**src/rtl/sb_pkg.sv**
```systemverilog
// Shared types and helpers for the store/load buffer: access-size encoding,
// controller states, the queued-store record and the byte-lane helpers.
package sb_pkg;

    typedef enum logic [1:0] {
        SZ_B = 2'd0,
        SZ_H = 2'd1,
        SZ_W = 2'd2,
        SZ_D = 2'd3
    } size_e;

    typedef enum logic [2:0] {
        ST_IDLE   = 3'd0,
        ST_RMW_RD = 3'd1,
        ST_WR     = 3'd2,
        ST_LD     = 3'd3,
        ST_RSP    = 3'd4
    } state_e;

    // One queued store: byte address, right-justified data and access size.
    typedef struct packed {
        logic [63:0] addr;
        logic [63:0] data;
        size_e       size;
    } st_entry_t;

    // Natural alignment: the low address bits covered by the size must be zero.
    function automatic logic align_ok(input logic [2:0] off, input size_e size);
        logic ok;
        case (size)
            SZ_B:    ok = 1'b1;
            SZ_H:    ok = (off[0] == 1'b0);
            SZ_W:    ok = (off[1:0] == 2'b00);
            default: ok = (off == 3'b000);
        endcase
        return ok;
    endfunction

    // Replace the (1 << size) bytes starting at byte lane 'off' of 'old'
    // with the low bytes of 'data'.
    function automatic logic [63:0] merge_bytes(input logic [63:0] old,
                                                input logic [63:0] data,
                                                input logic [2:0]  off,
                                                input size_e       size);
        logic [63:0] r;
        int          n;
        int          o;
        r = old;
        n = 1 << int'(size);
        o = int'(off);
        for (int b = 0; b < 8; b++) begin
            if ((b >= o) && (b < o + n)) begin
                r[b*8 +: 8] = data[(b-o)*8 +: 8];
            end
        end
        return r;
    endfunction

    // Pull the addressed bytes out of a doubleword and sign- or zero-extend.
    function automatic logic [63:0] extract_ext(input logic [63:0] dword,
                                                input logic [2:0]  off,
                                                input size_e       size,
                                                input logic        is_unsigned);
        logic [63:0] s;
        logic [63:0] r;
        s = dword >> {off, 3'b000};
        case (size)
            SZ_B:    r = is_unsigned ? {56'd0, s[7:0]}  : {{56{s[7]}},  s[7:0]};
            SZ_H:    r = is_unsigned ? {48'd0, s[15:0]} : {{48{s[15]}}, s[15:0]};
            SZ_W:    r = is_unsigned ? {32'd0, s[31:0]} : {{32{s[31]}}, s[31:0]};
            default: r = s;
        endcase
        return r;
    endfunction

endpackage

```
**src/rtl/sb_fifo.sv**
```systemverilog
// Store queue: DEPTH-entry synchronous FIFO with wrap-around pointers.
// Push is refused when full and pop when empty; both may happen together.
module sb_fifo
    import sb_pkg::*;
#(
    parameter int DEPTH = 4
) (
    input  logic                     clk,
    input  logic                     rst_n,
    input  logic                     i_push,
    input  st_entry_t                i_entry,
    input  logic                     i_pop,
    output st_entry_t                o_head,
    output logic                     o_full,
    output logic                     o_empty,
    output logic [$clog2(DEPTH):0]   o_count
);

    localparam int AW = $clog2(DEPTH);

    st_entry_t       r_mem [DEPTH];
    logic [AW-1:0]   r_wptr;
    logic [AW-1:0]   r_rptr;
    logic [AW:0]     r_count;
    logic            w_push;
    logic            w_pop;

    assign o_full  = (r_count == (AW+1)'(DEPTH));
    assign o_empty = (r_count == '0);
    assign o_count = r_count;
    assign o_head  = r_mem[r_rptr];
    assign w_push  = i_push && !o_full;
    assign w_pop   = i_pop && !o_empty;

    // Pointer and occupancy bookkeeping; reset empties the queue.
    always_ff @(posedge clk or negedge rst_n) begin
        if (!rst_n) begin
            r_wptr  <= '0;
            r_rptr  <= '0;
            r_count <= '0;
        end else begin
            if (w_push) r_wptr <= r_wptr + 1'b1;
            if (w_pop)  r_rptr <= r_rptr + 1'b1;
            case ({w_push, w_pop})
                2'b10:   r_count <= r_count + 1'b1;
                2'b01:   r_count <= r_count - 1'b1;
                default: r_count <= r_count;
            endcase
        end
    end

    // Entry storage; contents are meaningless until pushed, so no reset.
    always_ff @(posedge clk) begin
        if (w_push) r_mem[r_wptr] <= i_entry;
    end

endmodule

```
**src/rtl/store_load_buffer.sv**
```systemverilog
// Store/load buffer between the core and a 64-bit byte-addressed memory.
// Stores queue in sb_fifo and drain one at a time (sub-doubleword stores by
// read-modify-write); loads are taken only when the queue is empty and idle.
module store_load_buffer
    import sb_pkg::*;
#(
    parameter int DEPTH = 4
) (
    input  logic        clk,
    input  logic        rst_n,
    input  logic        st_valid,
    output logic        st_ready,
    input  logic [63:0] st_addr,
    input  logic [63:0] st_data,
    input  logic [1:0]  st_size,
    input  logic        ld_valid,
    output logic        ld_ready,
    input  logic [63:0] ld_addr,
    input  logic [1:0]  ld_size,
    input  logic        ld_unsigned,
    output logic        ld_rvalid,
    output logic [63:0] ld_rdata,
    output logic        err,
    output logic        mem_read,
    output logic        mem_write,
    output logic [63:0] mem_addr,
    output logic [63:0] mem_wdata,
    input  logic [63:0] mem_rdata
);

    state_e                 r_state;
    logic [63:0]            r_merge;
    logic [63:0]            r_ld_addr;
    size_e                  r_ld_size;
    logic                   r_ld_uns;
    logic [63:0]            r_ld_rdata;
    logic                   r_rvalid;
    logic                   r_err;

    st_entry_t              w_head;
    st_entry_t              w_entry;
    logic                   w_full;
    logic                   w_empty;
    logic [$clog2(DEPTH):0] w_count;
    logic                   w_st_acc;
    logic                   w_st_ok;
    logic                   w_ld_acc;
    logic                   w_ld_ok;
    logic                   w_push;
    logic                   w_pop;

    assign st_ready = !w_full;
    assign ld_ready = (w_count == '0) && (r_state == ST_IDLE);

    assign w_st_acc = st_valid && st_ready;
    assign w_st_ok  = align_ok(st_addr[2:0], size_e'(st_size));
    assign w_ld_acc = ld_valid && ld_ready;
    assign w_ld_ok  = align_ok(ld_addr[2:0], size_e'(ld_size));
    assign w_push   = w_st_acc && w_st_ok;
    assign w_pop    = (r_state == ST_WR);

    assign w_entry.addr = st_addr;
    assign w_entry.data = st_data;
    assign w_entry.size = size_e'(st_size);

    assign ld_rvalid = r_rvalid;
    assign ld_rdata  = r_ld_rdata;
    assign err       = r_err;

    sb_fifo #(.DEPTH(DEPTH)) u_fifo (
        .clk     (clk),
        .rst_n   (rst_n),
        .i_push  (w_push),
        .i_entry (w_entry),
        .i_pop   (w_pop),
        .o_head  (w_head),
        .o_full  (w_full),
        .o_empty (w_empty),
        .o_count (w_count)
    );

    // Controller: loads win over draining; each drain ends with a pop in WR.
    always_ff @(posedge clk or negedge rst_n) begin
        if (!rst_n) begin
            r_state    <= ST_IDLE;
            r_merge    <= '0;
            r_ld_addr  <= '0;
            r_ld_size  <= SZ_B;
            r_ld_uns   <= 1'b0;
            r_ld_rdata <= '0;
            r_rvalid   <= 1'b0;
            r_err      <= 1'b0;
        end else begin
            r_err    <= (w_st_acc && !w_st_ok) || (w_ld_acc && !w_ld_ok);
            r_rvalid <= 1'b0;
            case (r_state)
                ST_IDLE: begin
                    if (w_ld_acc && w_ld_ok) begin
                        r_ld_addr <= ld_addr;
                        r_ld_size <= size_e'(ld_size);
                        r_ld_uns  <= ld_unsigned;
                        r_state   <= ST_LD;
                    end else if (!w_empty) begin
                        r_state <= (w_head.size == SZ_D) ? ST_WR : ST_RMW_RD;
                    end
                end
                ST_RMW_RD: begin
                    r_merge <= mem_rdata;
                    r_state <= ST_WR;
                end
                ST_WR: begin
                    r_state <= ST_IDLE;
                end
                ST_LD: begin
                    r_ld_rdata <= extract_ext(mem_rdata, r_ld_addr[2:0], r_ld_size, r_ld_uns);
                    r_rvalid   <= 1'b1;
                    r_state    <= ST_RSP;
                end
                ST_RSP: begin
                    r_state <= ST_IDLE;
                end
                default: begin
                    r_state <= ST_IDLE;
                end
            endcase
        end
    end

    // Memory port decoded purely from registered state, queue head and merge data.
    always_comb begin
        mem_read  = 1'b0;
        mem_write = 1'b0;
        mem_addr  = '0;
        mem_wdata = '0;
        case (r_state)
            ST_RMW_RD: begin
                mem_read = 1'b1;
                mem_addr = {w_head.addr[63:3], 3'b000};
            end
            ST_WR: begin
                mem_write = 1'b1;
                mem_addr  = {w_head.addr[63:3], 3'b000};
                mem_wdata = (w_head.size == SZ_D) ? w_head.data
                          : merge_bytes(r_merge, w_head.data, w_head.addr[2:0], w_head.size);
            end
            ST_LD: begin
                mem_read = 1'b1;
                mem_addr = {r_ld_addr[63:3], 3'b000};
            end
            default: begin
                mem_read  = 1'b0;
                mem_write = 1'b0;
            end
        endcase
    end

endmodule

```
**config.mk**
```make
export PLATFORM = ihp-sg13g2
export DESIGN_NAME = store_load_buffer
export DESIGN_NICKNAME = d
export VERILOG_FILES = /design/src/rtl/sb_pkg.sv /design/src/rtl/sb_fifo.sv /design/src/rtl/store_load_buffer.sv
export SDC_FILE = /design/constraint.sdc
export NUM_CORES = 1
export LEC_CHECK = 0
export ABC_AREA = 0
export BUFFER_PORTS_ARGS = -buffer_cell sg13g2_buf_4
export CAP_MARGIN = 10
export CORE_ASPECT_RATIO = 2
export CORE_MARGIN = 20
export CORE_UTILIZATION = 59
export CTS_CLUSTER_SIZE = 4
export DETAILED_ROUTE_END_ITERATION = 16
export PLACE_DENSITY = 0.92
export SYNTH_ARGS = -nofsm -noshare
export SYNTH_HDL_FRONTEND = slang
export SYNTH_HIERARCHICAL = 1
export SYNTH_SLANG_ARGS = --single-unit
```
**constraint.sdc**
```tcl
create_clock -name clk -period 2.8 [get_ports clk]
set_input_delay 0.56 -clock clk [delete_from_list [all_inputs] [get_ports clk]]
set_output_delay 0.56 -clock clk [all_outputs]
set_load 0.02 [all_outputs]
```
==> metrics.yaml, run 1 <==
wl_metal3_mm: 78.05
die_area_um2: 147900
max_slew.worst_pin.slew_ps: 638.3
avgRoutedWirePerCell_um: 51.29
drtAntennaViolNets: 0
holdPathStages: 2
grt-ovfl-total: 0
gp_congestion: 0.6516
antenna_found_initial: 0
dp.cells: 4064
reg2reg_depth: 10
gr-usage-all-layers: 0.1736
syn_inst: 2962
layout-drive-gt1-share: 0.2325
design_area_um2: 92580
fmax_mhz: 332.2
rsz0062_at_grt: "true"
hp-class: "reg2reg"
cts_sinks: 727
grt_pass1_vias: 31500
dieWidth_um: 282.2
fin_hold_ws_ps: 296.4
taps: 0
setup_ws_ps: -210.0
htree_levels: 5
setup_viol: 43
drtPass1Iterations: 9
dp_hpwl_mm: 135.7
yosys-top-cells-count: "754 x mux2_1, 727 x dfrbpq_1, 164 x mux4_1"
clock-root-buffer: "buf_16"
netlist_area_um2: 69190
coreArea_um2: 116100
syn2layout_area_growth_pct: 33.81
synth_area_leaders: "dfrbpq_1 51%, mux2_1 20%, mux4_1 9.0%"
grt_max_degree: 17
syn_area_per_cell_um2: 23.36
end_kind: "output pin"
slew-limit-headroom: 0.7454
worstSetupPathType: "reg2out"
path_max_fanout: 8
drtIter0Drc: 4915
initial_core_util: 0.5958
arrival_ps: 2450
finClkSkew_ps: 28.37
drt-metal2-wl_mm: 104.2
period_minus_slack_ps: 3010
hold_violations: 0
outcome: "finished with violations"
final.period_utilization: 1.075
synth.most_common_cell: "mux2_1"
fill_cells: 3250
drcViolationCount: 0
routed_wl_mm: 228.5
slew_violations: 0
drv_fanout: 1
diodes: 0
synth_cell_types: 42
ios: 463
grt_pass1_wl_mm: 282.9
portBuffers: 459
cap_violations: 0
die_y_um: 524.3
clk_latency_ps: 430
cp.required_ps: 2240
cts_made_buffers: 231
fin_util: 0.7972
viasPerCell: 7.954
vias: 35440
wl_metal4_mm: 43.47
instances_no_fill: 4455
ys_seq_area_frac: 0.5148
yosysWarnings: 4
synth_top_area_cell: "dfrbpq_1"
violations: "max-fanout violations, negative setup slack"
ys_seq_elements: 727
clockBufferDepth: 4
start_kind: "register"
path_clk_slew_ps: 20
ys.flop_type: "dfrbpq_1"
tritoncts: "built"
placed_area_um2: 78490
yosysTopAreaCellShare: 0.5148
finalNetCount: 4711
placementRows: 127
## area by class of cell
class	instances	area (um^2)	area share
clock buffers	241	10930	0.1181
clock inverters	1	5.443	0.00005879
inverters	165	919.9	0.009936
multi-input cells	1756	28530	0.3081
flip-flops and latches	727	35620	0.3847
tie cells	523	3796	0.04100
repair buffers	1042	12780	0.1381
## timing repair
action / in CTS / in global routing
hold buffers: 0 / 0
pin swaps: 39 / 78
gates resized for setup: 140 / 175
setup buffers: 94 / 59
setup endpoints to repair: 114 / 81
## per-stage QoR
step,setup slack (ps),setup TNS [ps]
4_1_cts,-15.89,-38.63
3_5_place_dp,74.89,0
5_1_grt,-341.9,-15740
3_3_place_gp,124.5,0
6_report,-210.0,-4059
2_1_floorplan,387.7,0
## worst max-delay path, stage by stage (launching register included)
cell,delay [ps]
dfrbpq_2,250
buf_8,110
mux4_1,220
buf_8,100
buf_16,80
buf_8,90
buf_2,130
a21oi_1,120
nor3_2,200
o21ai_1,150
a21o_1,200
a221oi_1,200
buf_4,180
## layout by cell type, fill, tap and decap left out, types with 4 or more instances in the layout
cell type  netlist  routed
dfrbpq_1       727     725
inv_2            7       9
a21oi_1        104      66
nor2_2           5      14
tiehi            1     520
nor4_2           3       6
nand2b_2         0       5
inv_1          157     156
a21oi_2          1      39
o21ai_1        143     143
a21o_1          23      23
buf_8           70      78
or2_2            1       4
nand2_1         99      85
buf_2           85     116
a221oi_1        41      41
a22oi_1        162     162
nor3_1          29      21
buf_1           97     367
nand2b_1        21      16
nand2_2          1      15
nor3_2           4      12
or2_1            8       5
nand3b_1        17      17
buf_4           42     473
nor2b_2          5       9
mux2_1         754     753
mux4_1         164     164
buf_16          18     249
nand3_1         44      44
nor2b_1         21      17
and2_1          40      38
nor2_1          51      42
## registers in the layout, summed over array words and instances (netlist names)
register / count
u_fifo/r_mem: 520
ld_rdata: 64
r_ld_addr: 64
r_merge: 64
r_state: 3
u_fifo/o_count: 3
r_ld_size: 2
u_fifo/r_rptr: 2
u_fifo/r_wptr: 2
err: 1
ld_rvalid: 1
r_ld_uns: 1
## metal layers
| layer | global-route usage | vias to the layer above | part of all wire |
|---|---|---|---|
| Metal5 | 0.0004151 | - | 0.012 |
| Metal4 | 0.07491 | 668 | 0.19 |
| Metal3 | 0.2140 | 3734 | 0.34 |
| Metal2 | 0.4387 | 17020 | 0.46 |
| Metal1 | - | 14020 | - |
## cell families (layout without fill, tap and decap cells)
group	Yosys count	count (layout)	share of synthesized area
xor+xnor	4	4	0.0008392
simple gates	359	359	0.04595
buf+inv	477	1449	0.07904
flops	727	727	0.5148
mux	919	919	0.2884
compound gates	474	474	0.07083
other cells	2	523	0.0002098
## final timing paths
path                              startpoint                   to  slack [ps]
setup reg to reg           u_fifo/o_count[0]  u_fifo/r_mem[1][28]         300
hold / removal                   ld_rdata[6]          ld_rdata[6]         300
hold reg to reg                  ld_rdata[6]          ld_rdata[6]         300
min in group asynchronous              rst_n         ld_rdata[49]         590
setup / recovery            u_fifo/r_rptr[0]        mem_wdata[36]        -210
max in group asynchronous              rst_n    u_fifo/o_count[2]        1500
Power of run 1 is left out: the tool's default activity adds up to more than one toggle a clock period on the data nets, which glitch-free logic cannot reach.
==> inputs of run 2 (changes only) <==
Settings changed: CELL_PAD_IN_SITES_DETAIL_PLACEMENT set to 2, CELL_PAD_IN_SITES_GLOBAL_PLACEMENT set to 2, CORE_UTILIZATION 59 to 44, CTS_BUF_LIST set to sg13g2_buf_2.
Clock period 2.8 ns to 3.1 ns, I/O delays scaled along.
==> metrics.yaml, run 2 (same netlist as run 1, synthesis figures left out) <==
setup_viol: 64  # +49%
drtAntennaViolNets: 0  # unchanged
avgRoutedWirePerCell_um: 61.90  # +21%
wl_metal4_mm: 51.91  # +19%
start_kind: "register"
cap_violations: 0  # unchanged
dp_hpwl_mm: 165.4  # +22%
use_metal3: 0.1968  # -0.01717
dieWidth_um: 320.4  # +14%
hold_violations: 0  # unchanged
setup_ws_ps: -479.1  # -269.1 ps
grt_pass1_vias: 35210  # +12%
cts_made_buffers: 234  # +1.3%
drtPass1Iterations: 5  # -4
placementRows: 147  # +16%
violations: "max-fanout violations, negative setup slack"
busiest_layer: "Metal2"
grt_pass1_wl_mm: 356.4  # +26%
viasPerCell: 7.828  # -1.6%
mostFrequentLayoutCell: "mux2_1"
antenna_found_initial: 3  # +3
finClkSkew_ps: 75.56  # +47.19 ps
max_slew.worst_pin.slew_ps: 589.7  # -48.58 ps
grt-ovfl-total: 0  # unchanged
slew_violations: 0  # unchanged
drcViolationCount: 0  # unchanged
die_y_um: 600.8  # +15%
die_area_um2: 192500  # +30%
finalNetCount: 5103  # +8.3%
reg2reg_depth: 12  # +2
grt_max_degree: 17  # unchanged
period_minus_slack_ps: 3579
initial_core_util: 0.4450  # -0.1508
fmax_mhz: 279.4
largest_reg_flops: 520  # unchanged
cts_sinks: 727  # unchanged
final.setup.tns_ps: -15610  # -11550 ps
slew-limit-headroom: 0.7648  # +0.01938
diodes: 0  # unchanged
end_kind: "output pin"
taps: 0  # unchanged
crit_end: "mem_wdata[46]"
tritoncts: "built"
clockBufferDepth: 4  # unchanged
top_register: "u_fifo/r_mem"
htree_levels: 5  # unchanged
portBuffers: 459  # unchanged
drt-metal2-wl_mm: 152.0  # +46%
clk_latency_ps: 870  # +440 ps
routed_wl_mm: 300.3  # +31%
layout-drive-gt1-share: 0.2413  # +0.008796
reg2reg_from: "r_state[2]"
path_clk_slew_ps: 80  # +60 ps
syn2layout_area_growth_pct: 32.03
startpoint: "u_fifo/r_rptr[0]"
clock-root-buffer: "buf_2"
path_max_fanout: 7  # -1
vias: 37980  # +7.2%
ios: 463  # unchanged
rsz0062_at_grt: "true"
outcome: "finished with violations"
worstSetupPathType: "reg2out"
use_metal4: 0.05408  # -0.02083
wl_metal3_mm: 95.86  # +23%
drtIter0Drc: 4677  # -4.8%
fin_hold_ws_ps: 206.8  # -89.59 ps
drv_fanout: 1  # unchanged
fin_util: 0.5875  # -0.2097
gr-usage-all-layers: 0.1716  # -0.001938
hp-class: "in2reg"
grt_use_metal2: 0.4693  # +0.03066
gp_congestion: 0.6144  # -5.7%
final.period_utilization: 1.155
arrival_ps: 2960  # +510 ps
cp.required_ps: 2480  # +240 ps
ff2ff_setup_slack_ps: 570  # +270 ps
coreArea_um2: 155500  # +34%
rr_endpoint: "ld_rdata[4]"
final_cell_mix: "749 x mux2_1, 724 x dfrbpq_1, 520 x tiehi, 482 x buf_4, 389 x buf_1"
[run 2: layout make-up]
| class | instances | area [um^2] |
|---|---|---|
| clock buffers | 241 | 2186 |
| clock inverters | 9 | 56.25 |
| fillers | 8333 | 64140 |
| inverters | 165 | 947.1 |
| multi-input cells | 1756 | 28620 |
| flip-flops and latches | 727 | 35620 |
| tie cells | 523 | 3796 |
| repair buffers | 1431 | 20130 |
[run 2: metrics by stage]
stage / setup slack [ps] / instances / area, um^2
2_1_floorplan: 627.7 / 3483 / 72970
6_report: -479.1 / 4852 / 91350
3_5_place_dp: 55.44 / 4059 / 78510
3_3_place_gp: 101.0 / 4059 / 78510
5_1_grt: -695.3 / 4852 / 91350
4_1_cts: -225.3 / 4666 / 87650
[run 2: repair_timing]
| action | 4_1_cts | 5_1_grt |
|---|---|---|
| endpoints found under the hold margin | 351 | 185 |
| pin swaps | 93 | 114 |
| gates resized for setup | 312 | 209 |
| endpoints found under the setup margin | 121 | 121 |
| setup buffers | 171 | 118 |
| hold buffers | 189 | 74 |
[run 2: how the worst min path moves through the flow]
| stage | slack, ps | end | from | cells after the start |
|---|---|---|---|---|
| 2_1_floorplan | 280 | r_merge[16] | r_merge[16] | 2 |
| 3_3_place_gp | 280 | ld_rdata[1] | ld_rdata[1] | 2 |
| 3_5_place_dp | 280 | ld_rdata[0] | ld_rdata[0] | 2 |
| 4_1_cts | 0.1 | r_ld_addr[47] | ld_addr[47] | 2 |
| 5_1_grt | 60 | r_ld_addr[36] | ld_valid | 4 |
| 6_report | 210 | r_ld_addr[36] | ld_valid | 4 |
[run 2: layer usage]
metal | part of all wire | up-vias
Metal2 | 0.51 | 19730
Metal5 | 0.0020 | -
Metal4 | 0.17 | 189
Metal3 | 0.32 | 3341
Metal1 | - | 14720
[run 2: worst max-delay path: stages (launching register included)]
cell and delay, ps:
dfrbpq_2 220, buf_8 110, buf_16 80, buf_16 80, buf_16 90, buf_16 70, mux4_1 240, buf_8 110
mux4_1 220, a22oi_1 320, nand3_1 230, nand3_1 140, a21oi_1 110, buf_4 120
Power of run 2 is left out for the same reason.
==> inputs of run 3 (changes only) <==
Settings changed: CORE_UTILIZATION 44 to 40, PLACE_DENSITY 0.92 to 0.89.
Clock period 3.1 ns to 3 ns, I/O delays scaled along.
==> metrics.yaml, run 3 (same netlist as run 1, synthesis figures left out) <==
ir_worst_vdd_mv: 16.13
hold_violations: 0  # unchanged
die_y_um: 628.2  # +4.6%
largest_reg_flops: 520  # unchanged
cts_made_buffers: 233  # -0.43%
clock-root-buffer: "buf_2"
drcViolationCount: 0  # unchanged
top_register: "u_fifo/r_mem"
use_metal3: 0.1758  # -0.02103
taps: 0  # unchanged
power_per_cell_area_nw_per_um2: 632.3
grt_pass1_vias: 34470  # -2.1%
finClkSkew_ps: 120.5  # +44.89 ps
layout-drive-gt1-share: 0.2341  # -0.007288
routed_wl_mm: 264.7  # -12%
pwr-share-clk: 0.081
grt_pass1_wl_mm: 336.0  # -5.7%
coreArea_um2: 171000  # +10%
arrival_ps: 3080  # +120 ps
dieWidth_um: 334.1  # +4.3%
finalNetCount: 5050  # -1.0%
intPower_mw: 36.09
syn2layout_area_growth_pct: 30.93
end_kind: "output pin"
start_kind: "register"
portBuffers: 459  # unchanged
grt_max_degree: 17  # unchanged
die_area_um2: 209900  # +9.0%
vias: 35010  # -7.8%
setup_viol: 64  # unchanged
setup_ws_ps: -675.5  # -196.4 ps
placementRows: 154  # +4.8%
worstSetupPathType: "reg2out"
fmax_mhz: 272.1
drtPass1Iterations: 5  # unchanged
initial_core_util: 0.4046  # -0.04035
htree_levels: 5  # unchanged
dp_hpwl_mm: 158.4  # -4.2%
final_cell_mix: "753 x mux2_1, 725 x dfrbpq_1, 520 x tiehi, 472 x buf_4, 361 x buf_2"
path_max_fanout: 5  # -2
path_clk_slew_ps: 80  # about the same
avgRoutedWirePerCell_um: 55.18  # -11%
clk_latency_ps: 940  # +70 ps
fill_cells: 9595  # +15%
cts_sinks: 727  # unchanged
viasPerCell: 7.296  # -6.8%
drtAntennaViolNets: 0  # unchanged
p_comb_frac: 0.536
grt_use_metal2: 0.3887  # -0.08067
gr-usage-all-layers: 0.1467  # -0.02494
switchingPower_mw: 21.18
final.period_utilization: 1.225
gp_congestion: 0.6030  # -1.9%
seq_power_share: 0.383
antenna_found_initial: 3  # unchanged
outcome: "finished with violations"
p_leak_nw: 5741
busiest_layer: "Metal2"
tritoncts: "built"
violations: "max-fanout violations, negative setup slack"
slew-limit-headroom: 0.6523  # -0.1125
rsz0062_at_grt: "true"
diodes: 0  # unchanged
mostFrequentLayoutCell: "mux2_1"
swShare: 0.3698
slew_violations: 0  # unchanged
period_minus_slack_ps: 3675
drv_fanout: 1  # unchanged
cp.required_ps: 2400  # -80 ps
ios: 463  # unchanged
report.power.total_mw: 57.28
use_metal4: 0.04891  # -0.005165
cap_violations: 0  # unchanged
instances_no_fill: 4798  # -1.1%
clockBufferDepth: 4  # unchanged
hp-class: "in2reg"
grt-ovfl-total: 0  # unchanged
max_slew.worst_pin.slew_ps: 871.8  # +282.1 ps
dp.cells: 4054  # -0.12%
drtIter0Drc: 3255  # -30%
run 3: cell count changes in the layout (fill, tap and decap cells not counted), moves of 4 or more:
cell     change
mux2_2       -4
buf_8       -22
buf_1       -30
nor2_2       -4
nand2_1     +11
buf_16       +4
mux2_1       +4
nand2_2     -11
a21oi_2      -6
a21oi_1      +6
buf_4       -10
nor2_1       +4
buf_2        +5
run 3: repair_timing:
action | CTS | global route
resized for setup | 262 | 206
gates cloned | 0 | 0
pin swaps | 89 | 98
hold buffers | 263 | 1
setup buffers | 137 | 103
hold endpoints to repair | 653 | 2
setup endpoints to repair | 125 | 123
run 3: per-stage QoR:
step | setup TNS (ps) | utilization | worst slack, ps | instance area (um^2) | hold slack (ps)
floorplan | 0 | - | 547.7 | 72970 | 278.4
global placement | -236.2 | 0.4600 | -32.51 | 78660 | 276.1
detailed placement | -493.5 | 0.4601 | -50.93 | 78670 | 281.0
CTS | -15160 | 0.5160 | -339.3 | 88230 | 17.46
global route | -53680 | 0.5298 | -965.8 | 90590 | 66.27
finish | -27590 | 0.5298 | -675.5 | 90590 | 255.6
run 3: final timing paths:
check	startpoint	end	slack [ps]	depth (start not counted)
setup / recovery	u_fifo/r_rptr[1]	mem_wdata[33]	-680	11
hold / removal	ld_valid	r_ld_addr[1]	260	4
setup reg to reg	u_fifo/o_count[0]	u_fifo/r_mem[0][85]	420	9
hold reg to reg	ld_rdata[5]	ld_rdata[5]	310	2
max in group asynchronous	rst_n	err	1750	5
min in group asynchronous	rst_n	r_ld_addr[26]	410	2
run 3: layout make-up:
type | count | area [um^2] | share of cell area
clock buffers | 241 | 2186 | 0.02413
clock inverters | 7 | 41.73 | 0.0004607
inverters | 165 | 936.2 | 0.01033
flip-flops and latches | 727 | 35620 | 0.3932
tie cells | 523 | 3796 | 0.04190
repair buffers | 1379 | 19490 | 0.2151
multi-input cells | 1756 | 28530 | 0.3149
run 3: worst max-delay path, cell delays in order, from the launching register on:
cell	delay (ps)
dfrbpq_2	230
buf_1	120
mux4_1	200
buf_8	120
buf_2	110
buf_2	110
nand3b_1	110
o21ai_1	120
a221oi_1	290
nor2_2	200
a221oi_1	360
buf_4	210
run 3: layer usage:
metal / vias up / wire, um
Metal1: 14610 / -
Metal2: 18040 / 138700
Metal3: 2303 / 90040
Metal4: 53 / 35820
Metal5: - / 176
run 3: power by group through the flow:
| stage | clock, mW | combinational, mW | sequential (mW) |
|---|---|---|---|
| 2_1_floorplan | 0 | 15.1 | 21.0 |
| 3_3_place_gp | 0 | 21.3 | 21.4 |
| 5_1_grt | 5.00 | 31.6 | 22.2 |
| 4_1_cts | 4.14 | 25.5 | 21.5 |
| 3_5_place_dp | 0 | 21.9 | 21.7 |
| 6_report | 4.65 | 30.7 | 21.9 |
Power figures use the tool's default switching activity.
